[src/rtl/mod_check_sched.sv]
// Shared serial modulo checker with a round-robin front end.
// Grants one requester word at a time and shifts it MSB-first through a remainder tracker.
module mod_check_sched #(
    parameter int NREQ = 4,
    parameter int W = 8,
    parameter int DIV = 3,
    localparam int RW = $clog2(DIV),
    localparam int IW = $clog2(NREQ)
) (
    input  logic            clk,
    input  logic            reset,
    input  logic [NREQ-1:0] req_valid,
    input  logic [NREQ*W-1:0] req_data,
    output logic [NREQ-1:0] req_ready,
    output logic            res_valid,
    input  logic            res_ready,
    output logic            res_div,
    output logic [RW-1:0]   res_rem,
    output logic [IW-1:0]   res_id,
    output logic            busy
);

    localparam int CW = $clog2(W + 1);

    typedef enum logic [1:0] {
        IDLE,
        SHIFT,
        DONE
    } state_t;

    state_t        state;
    logic [IW-1:0] ptr;
    logic [RW-1:0] rem;
    logic [CW-1:0] cnt;
    logic [W-1:0]  shreg;

    logic [W-1:0]  words [NREQ];
    logic [IW:0]   cand;
    logic [IW-1:0] gnt;
    logic          found;
    logic [IW-1:0] ptr_nx;
    logic [RW:0]   t;
    logic [RW-1:0] rem_nx;

    // Unpack the flat request bus into one word per requester
    always_comb begin
        for (int i = 0; i < NREQ; i++) begin
            words[i] = req_data[i*W +: W];
        end
    end

    // Round-robin search: first valid requester starting at ptr, wrapping
    always_comb begin
        found = 1'b0;
        gnt   = '0;
        cand  = '0;
        for (int k = 0; k < NREQ; k++) begin
            cand = {1'b0, ptr} + (IW+1)'(k);
            if (cand >= (IW+1)'(NREQ)) begin
                cand = cand - (IW+1)'(NREQ);
            end
            if (!found && req_valid[cand[IW-1:0]]) begin
                found = 1'b1;
                gnt   = cand[IW-1:0];
            end
        end
    end

    assign ptr_nx = (gnt == IW'(NREQ - 1)) ? '0 : gnt + IW'(1);

    // One remainder step: t = 2*rem + bit, then a single conditional subtract
    assign t      = {rem, shreg[W-1]};
    assign rem_nx = (t >= (RW+1)'(DIV)) ? RW'(t - (RW+1)'(DIV)) : t[RW-1:0];

    assign req_ready = (!reset && state == IDLE && found) ? (NREQ'(1) << gnt) : '0;
    assign busy      = (state != IDLE);

    // Arbitration, shifting and result-holding state machine
    always_ff @(posedge clk or posedge reset) begin
        if (reset) begin
            state     <= IDLE;
            ptr       <= '0;
            rem       <= '0;
            cnt       <= '0;
            shreg     <= '0;
            res_valid <= 1'b0;
            res_div   <= 1'b0;
            res_rem   <= '0;
            res_id    <= '0;
        end else begin
            unique case (state)
                IDLE: begin
                    if (found) begin
                        shreg  <= words[gnt];
                        res_id <= gnt;
                        rem    <= '0;
                        cnt    <= '0;
                        ptr    <= ptr_nx;
                        state  <= SHIFT;
                    end
                end
                SHIFT: begin
                    shreg <= shreg << 1;
                    rem   <= rem_nx;
                    cnt   <= cnt + CW'(1);
                    if (cnt == CW'(W - 1)) begin
                        state     <= DONE;
                        res_valid <= 1'b1;
                        res_rem   <= rem_nx;
                        res_div   <= (rem_nx == '0);
                    end
                end
                DONE: begin
                    if (res_ready) begin
                        res_valid <= 1'b0;
                        state     <= IDLE;
                    end
                end
                default: state <= IDLE;
            endcase
        end
    end

endmodule

[config.mk]
export PLATFORM = asap7
export DESIGN_NAME = mod_check_sched
export DESIGN_NICKNAME = d
export VERILOG_FILES = /design/src/rtl/mod_check_sched.sv
export SDC_FILE = /design/constraint.sdc
export NUM_CORES = 1
export LEC_CHECK = 0
export ABC_AREA = 1
export CORE_MARGIN = 0.5
export CORE_UTILIZATION = 30
export CORNER = BC
export CTS_BUF_LIST = BUFx4_ASAP7_75t_R BUFx8_ASAP7_75t_R
export DETAILED_ROUTE_END_ITERATION = 6
export DONT_BUFFER_PORTS = 1
export GPL_TIMING_DRIVEN = 0
export PLACE_DENSITY = 0.58
export SKIP_CTS_REPAIR_TIMING = 1
export SYNTH_ARGS = -nofsm -noshare
export SYNTH_HDL_FRONTEND = slang
export SYNTH_SLANG_ARGS = --single-unit
[constraint.sdc]
# times in ps, capacitances in fF
create_clock -name clk -period 250 [get_ports clk]
set_input_delay 37.5 -clock clk [delete_from_list [all_inputs] [get_ports clk]]
set_output_delay 37.5 -clock clk [all_outputs]
set_load 1 [all_outputs]
Yosys cells after proc, flatten, opt, wreduce, memory -nomap -nowiden
Cells that the tools add are included.

storage, ports and cells
  register bits = 24
  input port bits = 39
  output and inout bits = 11
  word-level logic and storage cells = 96

operators by class
  bitwise gates (word level) = 1
  shift-type cells = 1
  $lt $le $gt $ge = 10
  mux-type cells = 39
  add/subtract/negate cells = 10
  reduce and logical (&&, ||, !) cells = 19
  equality and inequality tests = 7

operators by type and width
  kind                 count
  $mux 2               14
  $mux 8               3
  $bmux 8 s2           1
  $pmux 8 s2           1
  $ge 3x3->1 const B   4
  $lt 2x3->1 const B   4
  $mux 1               10
  $bmux 1 s2           4
  $mux 4               2
  $pmux 4 s2           1
  $sub 2x1->2 const B  4
  $add 2x2->3 const B  2
  $ne 2x2->1 const B   3
  $pmux 2 s3           1
  $reduce_and 2->1     3
  $reduce_and 3->1     2
  $reduce_bool 2->1    3
  $logic_and 1x1->1    5
  $add 4x1->4 const B  1
  $eq 2x2->1 const B   2
  $eq 4x3->1 const B   1
  $logic_not 1->1      4
  $logic_not 2->1      2
  $pmux 2 s2           1
  other kinds (9)      9

Depth between registers and ports, before layout
Gate-level depths: netlist of run 1.

  word-level depth = 20
  depth in mapped cells = 14
  depth with buffers taken out = 13

Least setup slack after synthesis of run 1
No wires, ideal clock.

  path kind = register to output
  start = register ptr[0]
  end = output port req_ready[3]
  required time = 212.5 ps
  path buffers = 2
  setup slack = -31.9 ps
  stages on the path, launching flop included = 12
  arrival = 244.4 ps
  path through = DFFASRHQNx1 -> BUFx6f -> BUFx12f -> XOR2x1 -> OAI21x1 -> NAND2x1 -> NOR2x1 -> OAI21x1 -> INVx3 -> NAND2x1 -> INVx1 -> AND3x1

on the way
  word-level cells in the longest chain between the ends = 16
  elaborated cells between the ends (all ways) = 40
  those cells by class = add/sub: 7; order compare: 4; shift: 1; mux: 21; reduce/logical: 7

ends and longest elaborated chain
  what                                                                  line  source
  start: declaration                                                    32    logic [IW-1:0] ptr;
  start signal: assignment                                              98    ptr <= ptr_nx;
  parallel branches: the longest is 15 deep, another holds $add 2x1->3  n/a
  $mux 4 (*)                                                            75    assign req_ready = (!reset && state == IDLE && found) ? (NREQ'(1) << gnt) : '0;
  end: declaration                                                      14    output logic [NREQ-1:0] req_ready,

Every way passes the cells marked *. The select of a mux whose other input is x is not followed.

Worst setup path in the final report of run 1
Ends and elaborated chain as after synthesis.

==> results of run 1 <==
## logic make-up after synthesis
logic type / share of synthesized area [%]
AND/OR/NAND/NOR: 30.7
buffers and inverters: 12.2
AO/OA/AOI/OAI: 26.7
flip-flops: 29.2
XOR/XNOR: 1.07
other: 0.140
## Yosys cell counts (all sizes together)
master     instances  area (um^2)
INV               65         2.90
NAND2             49         4.34
NOR2              43         3.76
OAI21             34         3.97
DFFASRHQN         24         9.10
AOI21             18         2.10
AO21              17         1.49
BUF                8        0.919
AND2               4        0.350
AO32               3        0.350
OA21               3        0.306
AND3               2        0.175
AND4               2        0.204
NAND3              2        0.321
NOR3               2        0.321
OA211              1        0.117
OR4                1        0.102
TIEHI              1       0.0437
XNOR2              1        0.160
XOR2               1        0.175
## worst min-delay path by stage
stage,startpoint,end,depth (start not counted)
2_1_floorplan,res_div,res_div,1
3_3_place_gp,res_div,res_div,1
3_5_place_dp,res_div,res_div,1
4_1_cts,res_ready,state[1],2
5_1_grt,req_data[16],shreg[0],4
6_report,req_data[29],shreg[5],4
## critical path, stage by stage, from the launching register on
cell and delay, ps:
DFFASRHQNx1 44, BUFx6f 18, BUFx12f 14, XOR2x1 21
OAI21x1 15, NAND2x1 16, NOR2x1 16, OAI21x1 26
INVx3 17, NAND2x2 14, INVx2 6, AND3x1 13
## flip-flops by register name, indices dropped and copies added (netlist names)
signal	flops
shreg	8
cnt	4
ptr	2
rem	2
res_id	2
res_rem	2
state	2
res_div	1
res_valid	1
## layout by cell type, fill, tap and decap left out
master | synthesis | layout
NOR2x1 | 43 | 39
OA211x2 | 1 | 1
BUFx4f | 0 | 2
AOI21x1 | 18 | 18
XOR2x1 | 1 | 1
INVx4 | 0 | 1
AO32x1 | 3 | 3
XNOR2x2 | 1 | 1
BUFx12f | 1 | 4
NAND3x1 | 2 | 2
BUFx6f | 2 | 6
AND2x4 | 0 | 1
OR4x1 | 1 | 1
NAND2x1 | 48 | 44
BUFx2 | 5 | 3
NOR2x2 | 0 | 4
TIEHIx1 | 1 | 24
INVx3 | 1 | 3
AND4x1 | 2 | 2
NOR3x1 | 2 | 2
DFFASRHQNx1 | 24 | 24
OAI21x1 | 34 | 34
AND2x2 | 4 | 3
OA21x2 | 3 | 3
INVx1 | 62 | 60
BUFx4 | 0 | 3
BUFx3 | 0 | 26
INVx2 | 2 | 2
AND3x1 | 2 | 2
NAND2x2 | 1 | 5
AO21x1 | 17 | 17
## routing by layer
metal  routed length (um)  vias up  part of all wire, %
M1                      -      957                    -
M2                    265     1233                   43
M3                    281      101                   45
M4                     44       23                  7.1
M5                     27        0                  4.4
M6                      0        0                    0
M7                      0        -                    0
## area by class of cell
class,count,area [um^2]
clock inverter,1,0.0729
multi-input combinational,183,18.8
clock buffer,3,0.306
tie,24,1.05
inverter,65,2.97
buffer,8,1.14
sequential,24,9.10
fill,526,62.3
timing repair buffer,33,3.51
tap,74,2.16
## metrics by stage
step	hold slack, ps	cells	worst slack (ps)	util (%)	TNS, ps
5_1_grt	9.32	415	-61.4	38.5	-389
3_5_place_dp	38.1	378	-41.5	34.1	-410
6_report	9.20	415	-50.8	38.5	-250
4_1_cts	-0.885	382	-87.7	34.5	-619
3_3_place_gp	37.9	378	-40.8	34.1	-400
2_1_floorplan	36.9	304	-20.7	-	-130
==> metrics.cfg, run 1 <==
[run_status]
outcome=complete, but fails checks
failed_checks=negative setup slack

[clocking]
clock_latency_ps=40
cts_tree=done
cts_buffers=3
path_clk_slew_ps=20
clockBufferDepth=2
cts.sinks=24
htree_levels=1
clock-root-buffer=BUFx4

[global_route]
grt_use_m2_pct=15.2
use_m3_pct=10.8
grt_util_m4_pct=1.72
grt_max_degree=29
grt_usage_pct=6.04
grt_pass1_wl_um=969
grt_pass1_vias=2121
busiest_layer=M2
grt_overflow=0

[placed_design]
io_buffers=0
dp_hpwl_um=479
finalWeightedCongestion=0.534
placed_area_um2=34.6

[sta]
max_freq_mhz=3320
rsz0062_at_grt=true
fin_worst_skew_ps=2.17
fin_crit_ps=301
fin_crit_sh_pct=120
final_hold_viol_count=0
setup_viol=13
fin_ws_ps=-50.8
relSlewSlack_pct=46.3
maxSlewViolCount=0
worstMarginPinSlew_ps=172

[run]
max_cap_viol_count=0

[worst_setup_path]
worstReg2RegStart=ptr[0]
cp-end-kind=output pin
cp-start-kind=flop
cp-endpoint=req_ready[3]
cp_max_fo=6
criticalPathCategory=flop to output pin
cp_data_arrival_time_ps=263
required_ps=213
r2r-end=shreg[7]
worst-r2r-setup-slack_ps=-10
r2r_cells=14
crit_start=ptr[0]

[min_path]
hp-class=input port to flop

[die]
fp.dieArea_um2=125
core-area_um2=101
io_pins=50
dieWidth_um=11.2
floorplan.initialDensity_pct=30.8
chipHeight_um=11.2
rows=37

[logic_synthesis]
yosysWarnings=1
syn_inst=281
ys_types=25
avgSynthCellArea_um2=0.111
synth_seq_cells=24
yosysSeqAreaShare_pct=29.2
syn_area_um2=31.2

[layout]
fin_nets=381
area_growth_pct=25.2
drive_gt1_share_pct=19.9
diodes=0
fin_area_um2=39.1

[route]
drt-pass1-iter-count=3
routed_wl_um=618
route.detailed.drc=0
drt_iter0_drc=29
vias=2314
ant_nets=0
vias_per_cell=5.58
wire_per_inst_um=1.49

Power of run 1 is left out: the tool's default activity adds up to more than one toggle a clock period on the data nets, which glitch-free logic cannot reach.
==> run 2, diff against run 1 <==
--- a/config.mk
+++ b/config.mk
@@ -13,7 +13,7 @@
 export DETAILED_ROUTE_END_ITERATION = 6
 export DONT_BUFFER_PORTS = 1
 export GPL_TIMING_DRIVEN = 0
-export PLACE_DENSITY = 0.58
+export PLACE_DENSITY = 0.54
 export SKIP_CTS_REPAIR_TIMING = 1
 export SYNTH_ARGS = -nofsm -noshare
 export SYNTH_HDL_FRONTEND = slang
==> run 2 against run 1 <==
  * The flow still finishes with violations (negative setup slack)
  * Final cell count rose by 0.48%
  * Sequential cell count did not move
  * Sequential share of layout area rose by 0.052 points
  * Worst hold slack got worse by 7.3 ps
  * Non-clock buffer count rose by 3
  * Global-route usage rose by 0.072 points
  * Critical path type unchanged
  * Cell area fell by 0.22%
  * Routed wire length rose by 0.32%
  * Clock skew rose by 0.48 ps
==> metrics.cfg, run 2 (same netlist as run 1, synthesis figures left out) <==
[worst_setup_path]
r2r-end=shreg[5]
cp_common_cell=NOR2x1
cp-start-kind=flop
worst-r2r-setup-slack_ps=-24
r2r_cells=16
criticalPathCategory=flop to output pin
slowest_stage=DFFASRHQNx1
cpLargestDelayFamily=simple AND/OR/NAND/NOR gates
worstReg2RegStart=ptr[0]
max_stage_delay_ps=44
crit_buf_inv=4
crit_chain=BUFx6f -> BUFx12f -> NOR2x1 -> NOR2x1 -> BUFx3 -> OAI21x1 -> NOR2x1 -> NAND2x1 -> NAND2x2 -> BUFx3 -> NOR2x2 -> AND3x1
cp-end-kind=output pin
cp_data_arrival_time_ps=268
required_ps=213
cp_max_fo=6

[global_route]
grt_max_degree=29
grt_overflow=0
grt_usage_pct=6.11
grt_pass1_vias=2162
grt_pass1_wl_um=981

[layout]
drive_gt1_share_pct=20.1
multiInputGateArea_um2=18.7
area_growth_pct=25.0
fin_nets=384
largestRegisters=shreg (8), cnt (4)
final_common_cell=INVx1
mostFrequentLayoutCells=INVx1 (61), NAND2x1 (44), NOR2x1 (39), OAI21x1 (34), BUFx3 (32)
largest_register=shreg
fillCellCount=566
largest_register_ffs=8
diodes=0
register_area_um2=9.10
postLayoutCoreUtil_pct=38.4

[clocking]
clockBufferDepth=2
path_clk_slew_ps=20
cts_buffers=3
clock_latency_ps=40
cts_tree=done
htree_levels=1
clock-root-buffer=BUFx4
cts.sinks=24

[sta]
final_hold_viol_count=0
worstMarginPinSlew_ps=169
rsz0062_at_grt=true
fin_worst_skew_ps=2.66
fin_crit_ps=306
setup_tns_ps=-338
relSlewSlack_pct=47.3
fin_ws_ps=-56.0
setup_viol=12
max_freq_mhz=3270
fin_crit_sh_pct=122
maxSlewViolCount=0

[die]
io_pins=50
dieWidth_um=11.2
fp.dieArea_um2=125
chipHeight_um=11.2
rows=37
floorplan.initialDensity_pct=30.8
core-area_um2=101

[placed_design]
dp_hpwl_um=473
finalWeightedCongestion=0.538
io_buffers=0
post-place-ws_ps=-42.1

[route]
drt_iter0_drc=22
vias_per_cell=5.61
vias=2340
routed_wl_um=620
ant_nets=0
wire_per_inst_um=1.49
route.detailed.drc=0
drt-pass1-iter-count=2

[run_status]
outcome=complete, but fails checks
failed_checks=negative setup slack

[min_path]
hold_start=res_ready
hp-class=input port to flop
holdPathStages=2
whs_endpoint=res_valid

[run]
max_cap_viol_count=0

run 2: cell type report:
class / instances / area share, %
multi-input cells: 183 / 48.0
flip-flops and latches: 24 / 23.3
repair buffers: 36 / 9.01
inverters: 65 / 7.59
well taps: 74 / 5.53
plain buffers: 8 / 3.07
tie cells: 24 / 2.69
clock buffers: 3 / 0.785
run 2: worst max path at each step:
stage	slack, ps	endpoint	cells past startpoint	start
floorplan	-21	req_ready[3]	11	ptr[0]
global placement	-41	req_ready[3]	12	ptr[0]
detailed placement	-42	req_ready[3]	12	ptr[0]
CTS	-88	req_ready[3]	12	ptr[0]
global route	-63	req_ready[0]	12	ptr[0]
finish	-56	req_ready[0]	12	ptr[0]
run 2: through the flow:
step	hold WS, ps	instance area [um^2]	cells
6_report	1.94	39.0	417
5_1_grt	0.564	39.0	417
4_1_cts	1.10	34.9	381
3_5_place_dp	38.0	34.6	378
3_3_place_gp	37.9	34.6	378
2_1_floorplan	36.9	32.5	304
run 2: metal layers:
metal  wire, um  part of all wire, %  vias to the layer above  global-route usage, %
M2          263                   42                     1258                   15.0
M5           20                  3.2                        0                   1.58
M6            0                    0                        0                      0
M7            0                    0                        -                      0
M1            -                    -                      962                      -
M3          295                   48                       91                   11.7
M4           40                  6.5                       29                   1.50
Power of run 2 is left out for the same reason.
==> run 3, diff against run 2 <==
--- a/config.mk
+++ b/config.mk
@@ -6,6 +6,7 @@
 export NUM_CORES = 1
 export LEC_CHECK = 0
 export ABC_AREA = 1
+export CORE_ASPECT_RATIO = 0.5
 export CORE_MARGIN = 0.5
 export CORE_UTILIZATION = 30
 export CORNER = BC
@@ -13,6 +14,7 @@
 export DETAILED_ROUTE_END_ITERATION = 6
 export DONT_BUFFER_PORTS = 1
 export GPL_TIMING_DRIVEN = 0
+export HOLD_SLACK_MARGIN = 3.0
 export PLACE_DENSITY = 0.54
 export SKIP_CTS_REPAIR_TIMING = 1
 export SYNTH_ARGS = -nofsm -noshare
==> run 3 against run 2 <==
  * The flow still finishes with violations (negative setup slack)
  * Clock-buffer cell count did not move
  * Worst hold slack better by 7.4 ps
  * Fmax grew 2.1%
  * Global-route usage is 0.28 points lower
  * First-iteration DRC count increased by 18%
  * Routed wire length grew 0.32%
  * Clock skew shrank 0.26 ps
==> metrics.cfg, run 3 (same netlist as run 1, synthesis figures left out) <==
[worst_setup_path]
worstReg2RegStart=ptr[0]
r2r-end=shreg[7]
cp_max_fo=6
required_ps=213
r2r_cells=14
worst-r2r-setup-slack_ps=-18
cp-start-kind=flop
cp-endpoint=req_ready[1]
cp-end-kind=output pin
cp_data_arrival_time_ps=262
criticalPathCategory=flop to output pin
crit_start=ptr[0]

[sta]
fin_crit_ps=300
worstMarginPinSlew_ps=175
fin_ws_ps=-49.6
rsz0062_at_grt=true
final_hold_viol_count=0
fin_worst_skew_ps=2.40
relSlewSlack_pct=45.3
fin_crit_sh_pct=120
maxSlewViolCount=0
max_freq_mhz=3340
setup_viol=13
holdWs_ps=9.39

[layout]
fin_nets=377
fin_cells=389
mostFrequentLayoutCells=INVx1 (61), NAND2x1 (44), NOR2x1 (39), OAI21x1 (34)
largest_register_ffs=8
final_common_cell=INVx1
drive_gt1_share_pct=19.0
diodes=0
largest_register=shreg
largestRegisters=shreg (8), cnt (4)
area_growth_pct=21.2

[route]
wire_per_inst_um=1.60
vias=2351
ant_nets=0
route.m4.wl_um=26
drt-m2-wl_um=255
drt_iter0_drc=26
routed_wl_um=622
vias_per_cell=6.04
drt-pass1-iter-count=5
route.m3.wl_um=304
route.detailed.drc=0

[global_route]
grt_max_degree=29
grt_pass1_vias=2171
grt_overflow=0
grt_usage_pct=5.83
grt_pass1_wl_um=974

[die]
io_pins=50
rows=26
fp.dieArea_um2=127
core-area_um2=101
dieWidth_um=15.4
floorplan.initialDensity_pct=30.9
chipHeight_um=8.21

[placed_design]
finalWeightedCongestion=0.532
post-place-ws_ps=-39.2
placed_cells=356
dp_hpwl_um=490
io_buffers=0

[min_path]
hold_start=req_data[16]
hp-class=input port to flop
holdPathStages=4

[run]
max_cap_viol_count=0

[clocking]
clock-root-buffer=BUFx4
path_clk_slew_ps=20
cts_tree=done
cts_buffers=3
cts.sinks=24
clockBufferDepth=2
clock_latency_ps=41
htree_levels=1

[run_status]
failed_checks=negative setup slack
outcome=complete, but fails checks

run 3: worst min-delay path by stage:
stage | end
global placement | res_div
floorplan | res_div
CTS | state[1]
detailed placement | res_div
finish | shreg[0]
global route | shreg[0]
run 3: worst max-delay path, cell delays in order (launching register included):
cell	delay, ps
DFFASRHQNx1	45
BUFx6f	18
BUFx12f	14
XNOR2x2	31
NOR2x1	12
OAI21x1	13
NAND2x2	13
OAI21x1	19
INVx3	15
BUFx6f	15
AND4x1	21
run 3: per-stage QoR:
step / instance area, um^2 / util (%) / TNS (ps)
2_1_floorplan: 32.5 / - / -130
3_3_place_gp: 34.0 / 33.7 / -372
3_5_place_dp: 34.0 / 33.7 / -403
4_1_cts: 34.4 / 34.1 / -607
5_1_grt: 37.8 / 37.5 / -424
6_report: 37.8 / 37.5 / -315
run 3: area by class of cell:
type	count	area [um^2]
plain buffers	8	1.01
multi-input cells	183	18.8
clock inverters	1	0.0729
repair buffers	29	2.96
flip-flops and latches	24	9.10
tie cells	24	1.05
inverters	65	2.96
fillers	490	63.0
clock buffers	3	0.306
well taps	52	1.52
run 3: layer usage:
layer / up-vias / share of wire [%] / global-route usage, %
M2: 1265 / 41 / 12.8
M3: 91 / 49 / 12.0
M1: 950 / - / -
M4: 45 / 4.2 / 1.41
M7: - / 0 / 0
M5: 0 / 5.9 / 1.93
M6: 0 / 0 / 0
Power of run 3 is left out for the same reason.
